### src/rtl/reset_sequencer.sv
// rtl/reset_sequencer.sv - staged reset release controller with hold, gap timing and event count
module reset_sequencer #(
  parameter int NUM_STAGES  = 3,
  parameter int HOLD_CYCLES = 16,
  parameter int STAGE_GAP   = 8,
  parameter int CNT_W       = 8
) (
  input  logic                  clk,
  input  logic                  rst_in,
  input  logic                  btn_rst,
  input  logic                  soft_rst_req,
  input  logic                  pll_locked,
  output logic [NUM_STAGES-1:0] stage_rst,
  output logic                  busy,
  output logic                  ready,
  output logic [7:0]            rst_count
);

  // Index must be able to hold NUM_STAGES itself: that value marks
  // "all stages released, waiting out the final gap before RUN".
  localparam int IDX_W = $clog2(NUM_STAGES + 1);

  typedef enum logic [1:0] {
    S_WAIT_LOCK = 2'd0,
    S_HOLD      = 2'd1,
    S_RELEASE   = 2'd2,
    S_RUN       = 2'd3
  } state_t;

  state_t                state_q, state_d;
  logic [CNT_W-1:0]      cnt_q, cnt_d;
  logic [IDX_W-1:0]      idx_q, idx_d;
  logic [NUM_STAGES-1:0] stage_q, stage_d;
  logic                  busy_q, busy_d;
  logic                  ready_q, ready_d;
  logic [7:0]            count_q, count_d;
  logic                  cause;

  assign cause = btn_rst | soft_rst_req;

  // Next-state: PLL loss beats button/soft causes; both abort any release in progress.
  always_comb begin
    state_d = state_q;
    cnt_d   = cnt_q;
    idx_d   = idx_q;
    stage_d = stage_q;
    count_d = count_q;

    if (state_q == S_WAIT_LOCK) begin
      stage_d = '1;
      if (pll_locked) begin
        state_d = S_HOLD;
        cnt_d   = '0;
        idx_d   = '0;
      end
    end else if (!pll_locked) begin
      state_d = S_WAIT_LOCK;
      stage_d = '1;
      cnt_d   = '0;
      idx_d   = '0;
    end else if (cause) begin
      state_d = S_HOLD;
      stage_d = '1;
      cnt_d   = '0;
      idx_d   = '0;
      // Only restarts of a running system are counted as reset events.
      if (state_q == S_RUN && count_q != 8'hFF) begin
        count_d = count_q + 8'd1;
      end
    end else begin
      case (state_q)
        S_HOLD: begin
          if (cnt_q == CNT_W'(HOLD_CYCLES - 1)) begin
            state_d    = S_RELEASE;
            stage_d[0] = 1'b0;
            idx_d      = IDX_W'(1);
            cnt_d      = '0;
          end else begin
            cnt_d = cnt_q + CNT_W'(1);
          end
        end
        S_RELEASE: begin
          if (cnt_q == CNT_W'(STAGE_GAP - 1)) begin
            cnt_d = '0;
            if (idx_q == IDX_W'(NUM_STAGES)) begin
              state_d = S_RUN;
            end else begin
              for (int i = 0; i < NUM_STAGES; i++) begin
                if (IDX_W'(i) == idx_q) begin
                  stage_d[i] = 1'b0;
                end
              end
              idx_d = idx_q + IDX_W'(1);
            end
          end else begin
            cnt_d = cnt_q + CNT_W'(1);
          end
        end
        S_RUN: begin
          stage_d = '0;
        end
        default: begin
          state_d = S_WAIT_LOCK;
          stage_d = '1;
        end
      endcase
    end

    busy_d  = |stage_d;
    ready_d = (state_d == S_RUN);
  end

  // State and output registers; async reset parks everything in reset.
  always_ff @(posedge clk or posedge rst_in) begin
    if (rst_in) begin
      state_q <= S_WAIT_LOCK;
      cnt_q   <= '0;
      idx_q   <= '0;
      stage_q <= '1;
      busy_q  <= 1'b1;
      ready_q <= 1'b0;
      count_q <= 8'd0;
    end else begin
      state_q <= state_d;
      cnt_q   <= cnt_d;
      idx_q   <= idx_d;
      stage_q <= stage_d;
      busy_q  <= busy_d;
      ready_q <= ready_d;
      count_q <= count_d;
    end
  end

  assign stage_rst = stage_q;
  assign busy      = busy_q;
  assign ready     = ready_q;
  assign rst_count = count_q;

endmodule

### config.mk
export PLATFORM = ihp-sg13g2
export DESIGN_NAME = reset_sequencer
export DESIGN_NICKNAME = d
export VERILOG_FILES = /design/src/rtl/reset_sequencer.sv
export SDC_FILE = /design/constraint.sdc
export NUM_CORES = 1
export LEC_CHECK = 0
export BUFFER_PORTS_ARGS = -buffer_cell sg13g2_buf_2
export CORE_MARGIN = 20
export CORE_UTILIZATION = 50
export CTS_CLUSTER_DIAMETER = 120
export DETAILED_ROUTE_END_ITERATION = 10
export GPL_TIMING_DRIVEN = 0
export PLACE_DENSITY_LB_ADDON = 0.3
export SLEW_MARGIN = 20
export SYNTH_ARGS = -nofsm -noshare
export SYNTH_HDL_FRONTEND = slang
export SYNTH_SLANG_ARGS = --single-unit
### constraint.sdc
create_clock -name clk -period 1.2 [get_ports clk]
set_input_delay 0.06 -clock clk [delete_from_list [all_inputs] [get_ports clk]]
set_output_delay 0.06 -clock clk [all_outputs]
set_load 0.03 [all_outputs]
# --- Word level (Yosys, flattened, before mapping) ---
# Cells that the tools add are included.
totals:
  register_bits: 25
  output_inout_bits: 13
  elab_cells: 68
classes:
  add_sub_neg: 3
  eq_ne: 15
  mux: 34
  bitwise_logic: 2
  n_reduce_logical: 7
op_table:
  columns: ["op", "n"]
  rows:
  - ["$mux 8", 6]
  - ["$mux 2", 14]
  - ["$add 8x1->8 const B", 2]
  - ["$pmux 8 s2", 1]
  - ["$mux 3", 5]
  - ["$ne 5x5->1 const B", 3]
  - ["$pmux 2 s3", 2]
  - ["$eq 2x2->1 const B", 4]
  - ["$eq 8x3->1 const B", 1]
  - ["$eq 8x4->1 const B", 1]
  - ["$ne 8x8->1 const B", 1]
  - ["$ne 5x1->1 const B", 1]
  - ["$reduce_and 5->1", 1]
  - ["$logic_not 2->1", 2]
  - ["$mux 1", 4]
  - ["$pmux 2 s2", 1]
  - ["$reduce_and 4->1", 1]
  - ["$pmux 1 s3", 1]
  - ["$reduce_or 3->1", 1]
  - ["$add 2x1->2 const B", 1]
  - ["$eq 1x2->1 const A", 1]
  - ["$eq 2x1->1 const B", 1]
  - ["$eq 2x2->1 const A", 1]
  - ["$ne 2x2->1 const B", 1]
  - ["other kinds (4)", 4]

# --- Logic depth before layout (Yosys ltp) ---
# Gate-level depths: netlist (run 1).
logic_depth:
  depth_word: 9
  mapped_depth: 6

# --- Worst setup path before layout (run 1) ---
# No wires, ideal clock.
synth_path:
  path_kind: "reg-to-reg"
  startpoint: "register cnt_q[4]"
  endpoint: "register idx_q[0]"
  arrival_ps: 1001
  t_required_ps: 1081
  setup_slack_ps: 81
  stages_incl_launch_ff: 7
  n_path_buf: 1
  synth_period_minus_slack_ps: 1119
  cell_sequence: "dfrbpq_1 or4_1 buf_4 or3_1 a221oi_1 nand3_1 mux2_1"
synth_via:
  elab_chain_len: 3
  word_cells_on_any_way: 5
  classes_between: "eq/ne (4); reduce/logical (1)"
synth_rtl:
  columns: ["element", "line", "text"]
  rows:
  - ["start: declaration", "31", "logic [CNT_W-1:0] cnt_q, cnt_d;"]
  - ["start signal: assignment", "125", "cnt_q <= cnt_d;"]
  - ["$eq 8x3->1 / $eq 8x4->1 (equally long branches)", "83, 73", null]
  - ["$ne 5x5->1 (no line)", null, null]
  - ["$reduce_and 5->1 (no line) (*)", null, null]
  - ["end signal: assignment", "126", "idx_q <= idx_d;"]
  - ["end: declaration", "32", "logic [IDX_W-1:0] idx_q, idx_d;"]
# Mark *: on every way between the ends. The rest lies on a longest branch, timed or not.
# A chain may end at the register's enable or synchronous reset.

# --- Final worst setup path (run 1) ---
# Ends and elaborated chain as after synthesis.

==> impl_metrics.toml, run 1 <==
[drt]
drtPass1Iterations = 4
wl_metal2_mm = 2.56
vias = 1235
antenna_left = 0
routedWlPerCell_um = 24.6
drt_drc_violations_left = 0
routed_via_density = 6.47
wl_metal3_mm = 1.87
drt_wl_total_mm = 4.69
wl_metal4_um = 263
dr.first_iter.drc_count = 110

[cts]
htreeDepth = 2
cts_tree = "done"
clock_path_buffers = 2
insertion_delay_ns = 0.21
cts_root_buf = "buf_2"
cts_buffers = 5
path_clk_slew_ns = 0.08
cts_num_sinks = 25

[place]
place.gp.congestion = 0.488
place_area_mm2 = 0.00263
hpwl_mm = 3.45
portBuffers = 17

[sta]
hold_viol = 0
slew_viol_final = 0
tns_ns = 0
finalCriticalPeriod_ns = 1.17
finalSetupViolCount = 0
fmax_ghz = 0.858
period_share = 0.971
drv_fanout = 0
rsz0062_at_grt = "true"
relSlewSlack = 0.905
skew_ns = 0.0140
worstMarginPinSlew_ns = 0.237

[final_layout]
fillCellCount = 236
diodes = 0
finalNetCount = 195
final_area_mm2 = 0.00283
syn_to_final_growth_pct = 16.4
final_layout_size_suffix_gt1_frac = 0.199

[die]
pin_count = 18
rows = 17
taps = 0
core_area_mm2 = 0.00444
fp.dieArea_mm2 = 0.0120
initial_utilization = 0.547
die_x_um = 110
fp.dieH_um = 110

[critical_path]
cp.required_ns = 1.28
crit_fanout = 2
reg2reg_depth = 5
cp-start-kind = "flip-flop"
path_class = "flip-flop to flip-flop"
worst-r2r-setup-slack_ns = 0.03
r2r-start = "cnt_q[4]"
cp_data_arrival_time_ns = 1.25
crit_start = "cnt_q[4]"
cp-endpoint = "idx_q[0]"
cp-end-kind = "flip-flop"
rr_endpoint = "idx_q[0]"

[worst_hold_path]
hp-class = "input port to flip-flop"

[synth]
ys_types = 27
yosysSeqAreaShare = 0.504
syn_area_mm2 = 0.00243
synthCells = 150
syn_nets = 155
synth_compound_area_frac = 0.102
synth_area_per_cell_um2 = 16.2
synth_seq_cells = 25
yosys.area_share.simple = 0.285
synth_top_area_frac = 0.504
ys_warn_count = 1
yosysMostFrequentCell = "dfrbpq_1"
synth_xor_area_frac = 0.0658
muxShareOfSynthArea = 0.00747
ys.flop_type = "dfrbpq_1"
synth_area_leaders = "dfrbpq_1 (50%), nand3_1 (4.5%), nor2_1 (3.9%)"
ys_top_cells_by_count = "dfrbpq_1 (25), nor2_1 (13), nand2_1 (12), nand3_1 (12), o21ai_1 (10)"
synth_comb_area_leader = "simple AND/OR/NAND/NOR gates"
yosysTopAreaCell = "dfrbpq_1"

[power_and_ir_drop]
p_per_area_mw_per_mm2 = 518
vdd_drop_max_uv = 4490
leakage_nw = 112

[global_routing]
grt_antenna_before_repair = 0
grt_pass1_wl_mm = 7.52
grt_max_degree = 9
grt_pass1_vias = 1241
grt-ovfl-total = 0
grt_usage = 0.0554

[status]
status = "complete, no violations"

[flow_run]
cap_viol_max_count = 0
[state kept, by name (all words and copies together), names as in the netlist]
name,cells
idx_q,2
ready,1
state_q,2
cnt_q,8
rst_count,8
stage_rst,3
busy,1
[kinds of logic (layout without fill, tap and decap cells)]
group | after synthesis | count (layout)
buf+inv | 13 | 54
xor+xnor | 11 | 11
flops | 25 | 25
mux | 1 | 1
simple gates | 76 | 76
compound gates | 24 | 24
[metrics by stage]
stage | hold slack (ns) | total power, mW | std cells | util | worst slack, ns
final | 0.201 | 1.46 | 191 | 0.636 | 0.0343
after global routing | 0.188 | 1.51 | 191 | 0.636 | -0.0744
after CTS | 0.00147 | 1.47 | 189 | 0.628 | -0.0399
after detailed placement | 0.223 | 1.21 | 174 | 0.593 | -0.0911
after global placement | 0.267 | 1.21 | 167 | 0.581 | 0.000124
after floorplan | 0.147 | 1.19 | 150 | - | 0.0805
[layout by cell type (no fill, tap or decap), types with 2 or more instances in the layout]
cell type  synthesis  routed
buf_2              1      25
dfrbpq_1          25      19
buf_1              2      14
nor2_1            13      13
inv_1              9      12
nand3_1           12      12
nand2_1           12      11
o21ai_1           10      10
and2_1             9       9
a21oi_1            7       7
nor3_1             9       7
xor2_1             6       6
dfrbpq_2           0       6
nand4_1            5       5
xnor2_1            5       5
a221oi_1           3       3
nor4_1             4       3
a21o_1             3       3
and3_1             2       2
or4_1              2       2
or3_1              2       2
nor3_2             0       2
nor2b_1            2       2
buf_4              1       2
[repair_timing]
action | CTS | global route
hold buffers | 0 | 1
resized for setup | 8 | 8
setup endpoints to repair | 13 | 9
endpoints found under the hold margin | 0 | 1
pin swaps | 7 | 5
setup buffers | 7 | 2
[power breakdown]
| part | switching [mW] | total [mW] | internal, mW |
|---|---|---|---|
| logic | 0.0423 | 0.0686 | 0.0263 |
| clock network | 0.176 | 0.268 | 0.0915 |
| registers | 0.00597 | 1.13 | 1.12 |
[layout make-up]
class | count | area (um^2) | share of cell area
Inverter | 9 | 49.0 | 0.0173
Timing Repair Buffer | 34 | 305 | 0.108
Multi-Input combinational cell | 112 | 1150 | 0.407
Sequential cell | 25 | 1240 | 0.437
Clock buffer | 5 | 45.4 | 0.0161
Clock inverter | 3 | 16.3 | 0.00578
Buffer | 3 | 23.6 | 0.00835
[per-layer routing]
layer   global-route usage  vias up  share of wire
Metal5                   0        -              0
Metal2               0.143      565           0.55
Metal4             0.00474        0          0.056
Metal1                   -      623              -
Metal3              0.0822       47           0.40
[worst max-delay path, stage by stage (launching register included)]
cell and delay (ns):
dfrbpq_2 0.21, or4_1 0.22, or3_1 0.15, a221oi_1 0.18
nand3_1 0.12, mux2_1 0.16
[worst min path at each step]
stage | startpoint | to | slack (ns) | cells after the start
CTS | pll_locked | state_q[0] | 0.001 | 2
finish | soft_rst_req | stage_rst[1] | 0.20 | 4
global route | soft_rst_req | stage_rst[1] | 0.19 | 4
global placement | pll_locked | state_q[0] | 0.27 | 2
detailed placement | pll_locked | state_q[0] | 0.22 | 2
floorplan | pll_locked | state_q[0] | 0.15 | 1
Power figures use the tool's default switching activity.
==> run 2, diff against run 1 <==
--- a/config.mk
+++ b/config.mk
@@ -6,12 +6,14 @@
 export NUM_CORES = 1
 export LEC_CHECK = 0
 export BUFFER_PORTS_ARGS = -buffer_cell sg13g2_buf_2
+export CORE_ASPECT_RATIO = 1.1
 export CORE_MARGIN = 20
 export CORE_UTILIZATION = 50
 export CTS_CLUSTER_DIAMETER = 120
 export DETAILED_ROUTE_END_ITERATION = 10
 export GPL_TIMING_DRIVEN = 0
 export PLACE_DENSITY_LB_ADDON = 0.3
+export RECOVER_POWER = 50
 export SLEW_MARGIN = 20
 export SYNTH_ARGS = -nofsm -noshare
 export SYNTH_HDL_FRONTEND = slang
==> constraint.sdc (replaced) <==
create_clock -name clk -period 1.3 [get_ports clk]
set_input_delay 0.065 -clock clk [delete_from_list [all_inputs] [get_ports clk]]
set_output_delay 0.065 -clock clk [all_outputs]
set_load 0.03 [all_outputs]
==> run 2 against run 1 <==
- highest routed layer unchanged
- power is 8.1% lower
- sequential power is 8% lower
- largest power group unchanged
- final cell count shrank 3.1%
- flip-flop and latch count stayed put
- global-route usage fell by 0.29 points
- first-iteration DRC count is 2.7% lower
- non-clock buffer count fell by 6
- clock power fell by 8.2%
- via count decreased by 5.9%
- final area decreased by 3.6%
- setup slack gained 0.015 ns
- clock skew shrank 0.0048 ns
==> impl_metrics.toml, run 2 (synthesized netlist as in run 1, its figures left out) <==
[critical_path]
cp_data_arrival_time_ns = 1.35
crit_fanout = 7
path_class = "flip-flop to flip-flop"
cp_cell_sequence = "or4_1 -> buf_4 -> or3_1 -> a221oi_1 -> nand3_1 -> mux2_1"
cp_slowest_cell = "dfrbpq_1"
slowest_delay_ns = 0.21
cp-end-kind = "flip-flop"
cp-start-kind = "flip-flop"
cp.required_ns = 1.40

[power_and_ir_drop]
leakage_nw = 123
p_per_area_mw_per_mm2 = 494
power.total_mw = 1.35
vdd_drop_max_uv = 5340

[place]
place_ws_ns = 0.0539
place_area_mm2 = 0.00263
hpwl_mm = 3.26
place.gp.congestion = 0.456
portBuffers = 17
dp.cells = 174

[die]
die_x_um = 106
initial_utilization = 0.539
pin_count = 18
fp.dieArea_mm2 = 0.0120
core_area_mm2 = 0.00451
taps = 0
fp.dieH_um = 113
rows = 18

[cts]
cts_buffers = 5
clock_path_buffers = 2
cts_tree = "done"
cts_num_sinks = 25
cts_root_buf = "buf_2"
path_clk_slew_ns = 0.08
htreeDepth = 2
insertion_delay_ns = 0.21

[final_layout]
stdcell_count = 185
fillCellCount = 244
layout_common_cells = "dfrbpq_1 (25), buf_2 (18), buf_1 (16)"
final_layout_size_suffix_gt1_frac = 0.108
finalNetCount = 189
final-seq-area_mm2 = 0.00122
multi_input_area_mm2 = 0.00112
diodes = 0
final_area_mm2 = 0.00272
syn_to_final_growth_pct = 12.2
final_common_cell = "dfrbpq_1"

[sta]
rsz0062_at_grt = "true"
drv_fanout = 0
skew_ns = 0.00919
relSlewSlack = 0.869
hold_viol = 0
worstMarginPinSlew_ns = 0.328
slew_viol_final = 0
period_share = 0.962
finalCriticalPeriod_ns = 1.25
finalSetupViolCount = 0
fmax_ghz = 0.800
whs_ns = 0.198
finalWorstSetupSlack_ns = 0.0493

[global_routing]
grt_usage = 0.0526
grt_pass1_vias = 1131
grt_antenna_before_repair = 0
grt_max_degree = 9
grt-ovfl-total = 0
grt_pass1_wl_mm = 6.72

[status]
status = "complete, no violations"

[flow_run]
cap_viol_max_count = 0

[drt]
dr.first_iter.drc_count = 107
routed_via_density = 6.28
vias = 1162
drt_wl_total_mm = 4.26
drtPass1Iterations = 4
drt_drc_violations_left = 0
antenna_left = 0
routedWlPerCell_um = 23.0

[worst_hold_path]
hp-class = "input port to flip-flop"
-- run 2: metal layers --
metal	vias to the layer above	wire length, um	global-route usage
Metal1	614	-	-
Metal2	506	2230	0.142
Metal3	42	1790	0.0747
Metal4	0	241	0.00245
Metal5	-	0	0
-- run 2: through the flow --
stage                     utilization  setup TNS, ns
after floorplan                     -              0
after global placement          0.573              0
after detailed placement        0.584              0
after CTS                       0.601              0
after global routing            0.604        -0.0142
final                           0.604              0
-- run 2: worst paths after layout --
check,to,slack (ns),cells after the start,from
setup reg to reg,idx_q[0],0.05,6,cnt_q[4]
min in group asynchronous,stage_rst[1],0.21,3,rst_in
max in group asynchronous,rst_count[4],0.73,4,rst_in
hold / removal,ready,0.20,4,soft_rst_req
hold reg to reg,rst_count[2],0.30,1,rst_count[2]
setup / recovery,idx_q[0],0.05,6,cnt_q[4]
-- run 2: timing repair --
| item | 4_1_cts | 5_1_grt |
|---|---|---|
| resized for setup | 0 | 1 |
| endpoints found under the setup margin | 0 | 5 |
| hold buffers | 1 | 0 |
| setup buffers | 0 | 2 |
| endpoints found under the hold margin | 1 | 0 |
-- run 2: where the power goes --
part / internal, mW / switching [mW]
sequential: 1.03 / 0.00525
combinational: 0.0227 / 0.0381
clock: 0.0844 / 0.161
-- run 2: final cells by class --
cell class	count	share of cell area
flip-flops and latches	25	0.450
clock buffers	5	0.0167
clock inverters	3	0.00600
repair buffers	27	0.0833
inverters	9	0.0180
multi-input cells	112	0.412
plain buffers	4	0.0140
-- run 2: critical path: cells and delay by family (launching register included) --
| family | cells | cell delay [ns] |
|---|---|---|
| flops | 1 | 0.21 |
| compound gates | 1 | 0.20 |
| simple gates | 3 | 0.49 |
| buf+inv | 1 | 0.09 |
| mux | 1 | 0.15 |
==> run 3, diff against run 2 <==
--- a/config.mk
+++ b/config.mk
@@ -12,7 +12,7 @@
 export CTS_CLUSTER_DIAMETER = 120
 export DETAILED_ROUTE_END_ITERATION = 10
 export GPL_TIMING_DRIVEN = 0
-export PLACE_DENSITY_LB_ADDON = 0.3
+export PLACE_DENSITY = 0.76
 export RECOVER_POWER = 50
 export SLEW_MARGIN = 20
 export SYNTH_ARGS = -nofsm -noshare
==> run 3 against run 2 <==
- clock skew about the same
- highest routed layer unchanged
- flip-flop and latch count stayed put
- via count is 3.0% higher
- combinational power hardly changed
- setup slack better by 0.016 ns
- core utilization is 0.28 points higher
- non-clock buffer count increased by 2
- critical path depth unchanged
- routed wire length grew 0.94%
- global-route usage barely moved
==> impl_metrics.toml, run 3 (synthesized netlist as in run 1, its figures left out) <==
[sta]
drv_fanout = 0
relSlewSlack = 0.864
finalCriticalPeriod_ns = 1.23
whs_ns = 0.199
tns_ns = 0
period_share = 0.949
fmax_ghz = 0.810
finalSetupViolCount = 0
worstMarginPinSlew_ns = 0.341
rsz0062_at_grt = "false"
hold_viol = 0
skew_ns = 0.00883
slew_viol_final = 0

[drt]
vias = 1197
drt_wl_total_mm = 4.30
routed_via_density = 6.40
wl_metal2_mm = 2.24
routedWlPerCell_um = 23.0
drtPass1Iterations = 4
antenna_left = 0
drt_drc_violations_left = 0
wl_metal3_mm = 1.86
dr.first_iter.drc_count = 140
wl_metal4_um = 202

[place]
dp.cells = 174
portBuffers = 17
hpwl_mm = 3.27
place.gp.congestion = 0.464

[critical_path]
worst-r2r-setup-slack_ns = 0.07
crit_start = "cnt_q[6]"
path_class = "flip-flop to flip-flop"
crit_fanout = 7
cp_data_arrival_time_ns = 1.33
cp.required_ns = 1.40
rr_endpoint = "idx_q[0]"
r2r-start = "cnt_q[6]"
cp-start-kind = "flip-flop"
reg2reg_depth = 6
cp-endpoint = "idx_q[0]"
cp-end-kind = "flip-flop"

[power_and_ir_drop]
p_int_mw = 1.14
switching_power_mw = 0.207
vdd_drop_max_uv = 2350
power.share.combinational = 0.045
switching_share = 0.154
pwr-share-clk = 0.184
p_per_area_mw_per_mm2 = 493
seqPwrFrac = 0.770
leakage_nw = 118

[die]
rows = 18
fp.dieH_um = 113
pin_count = 18
fp.dieArea_mm2 = 0.0120
initial_utilization = 0.539
die_x_um = 106
taps = 0
core_area_mm2 = 0.00451

[global_routing]
grt_usage = 0.0523
grt_pass1_wl_mm = 6.83
grt_max_degree = 9
grt_pass1_vias = 1146
grt-ovfl-total = 0
grt_antenna_before_repair = 0

[final_layout]
syn_to_final_growth_pct = 12.7
finalNetCount = 191
final_common_cell = "buf_1"
layout_common_cells = "buf_1 (25), dfrbpq_1 (23), nor2_1 (13)"
diodes = 0
final_layout_size_suffix_gt1_frac = 0.0856
fillCellCount = 259
stdcell_count = 187

[cts]
insertion_delay_ns = 0.21
cts_num_sinks = 25
cts_root_buf = "buf_2"
cts_buffers = 5
htreeDepth = 2
clock_path_buffers = 2
cts_tree = "done"
path_clk_slew_ns = 0.08

[status]
status = "complete, no violations"

[flow_run]
cap_viol_max_count = 0

[worst_hold_path]
hp-class = "input port to asynchronous set/reset pin"
run 3: cell count changes in the layout (fill, tap and decap cells not counted):
cell,delta
buf_1,+9
nor3_1,-1
dfrbpq_2,+2
buf_2,-7
nor3_2,+1
dfrbpq_1,-2
run 3: worst min path at each step:
stage | to | from | slack (ns) | cells after the start
after global routing | ready | soft_rst_req | 0.19 | 4
after CTS | ready | soft_rst_req | 0.19 | 4
after global placement | state_q[0] | pll_locked | 0.28 | 2
after detailed placement | state_q[0] | pll_locked | 0.23 | 2
after floorplan | state_q[0] | pll_locked | 0.15 | 1
final | state_q[0] | rst_in | 0.20 | 3
run 3: cell type report:
type                    count  area, um^2  area share
plain buffers               4        38.1      0.0139
clock buffers               5        45.4      0.0166
clock inverters             3        16.3     0.00597
inverters                   9        49.0      0.0179
multi-input cells         112        1130       0.413
flip-flops and latches     25        1230       0.449
repair buffers             29         229      0.0836
run 3: per-stage QoR:
step                power (mW)  setup WS [ns]  area, um^2  utilization
floorplan                 1.10          0.181        2430            -
global placement          1.11         0.0949        2580        0.573
detailed placement        1.12         0.0722        2630        0.584
CTS                       1.36         0.0333        2710        0.601
global route              1.40        0.00477        2740        0.607
finish                    1.35         0.0658        2740        0.607
run 3: power groups by stage:
stage | combinational [mW] | clock [mW] | sequential, mW
6_report | 0.0607 | 0.249 | 1.04
2_1_floorplan | 0.0384 | 0 | 1.06
3_5_place_dp | 0.0582 | 0 | 1.06
5_1_grt | 0.0678 | 0.293 | 1.04
3_3_place_gp | 0.0523 | 0 | 1.06
4_1_cts | 0.0605 | 0.258 | 1.04
run 3: what timing repair did:
item,4_1_cts,5_1_grt
setup buffers,0,4
endpoints found under the hold margin,1,0
endpoints found under the setup margin,0,5
gates resized for setup,0,5
hold buffers,1,0
run 3: routing by layer:
layer	global-route usage	vias up	share of wire
Metal1	-	617	-
Metal5	0	-	0
Metal4	0.00123	0	0.047
Metal3	0.0768	35	0.43
Metal2	0.139	545	0.52
run 3: critical path, stage by stage, from the launching register on:
cell and delay, ns:
dfrbpq_2 0.21, or4_1 0.21, buf_4 0.10, or3_1 0.14, a221oi_1 0.19, nand3_1 0.13
mux2_1 0.15
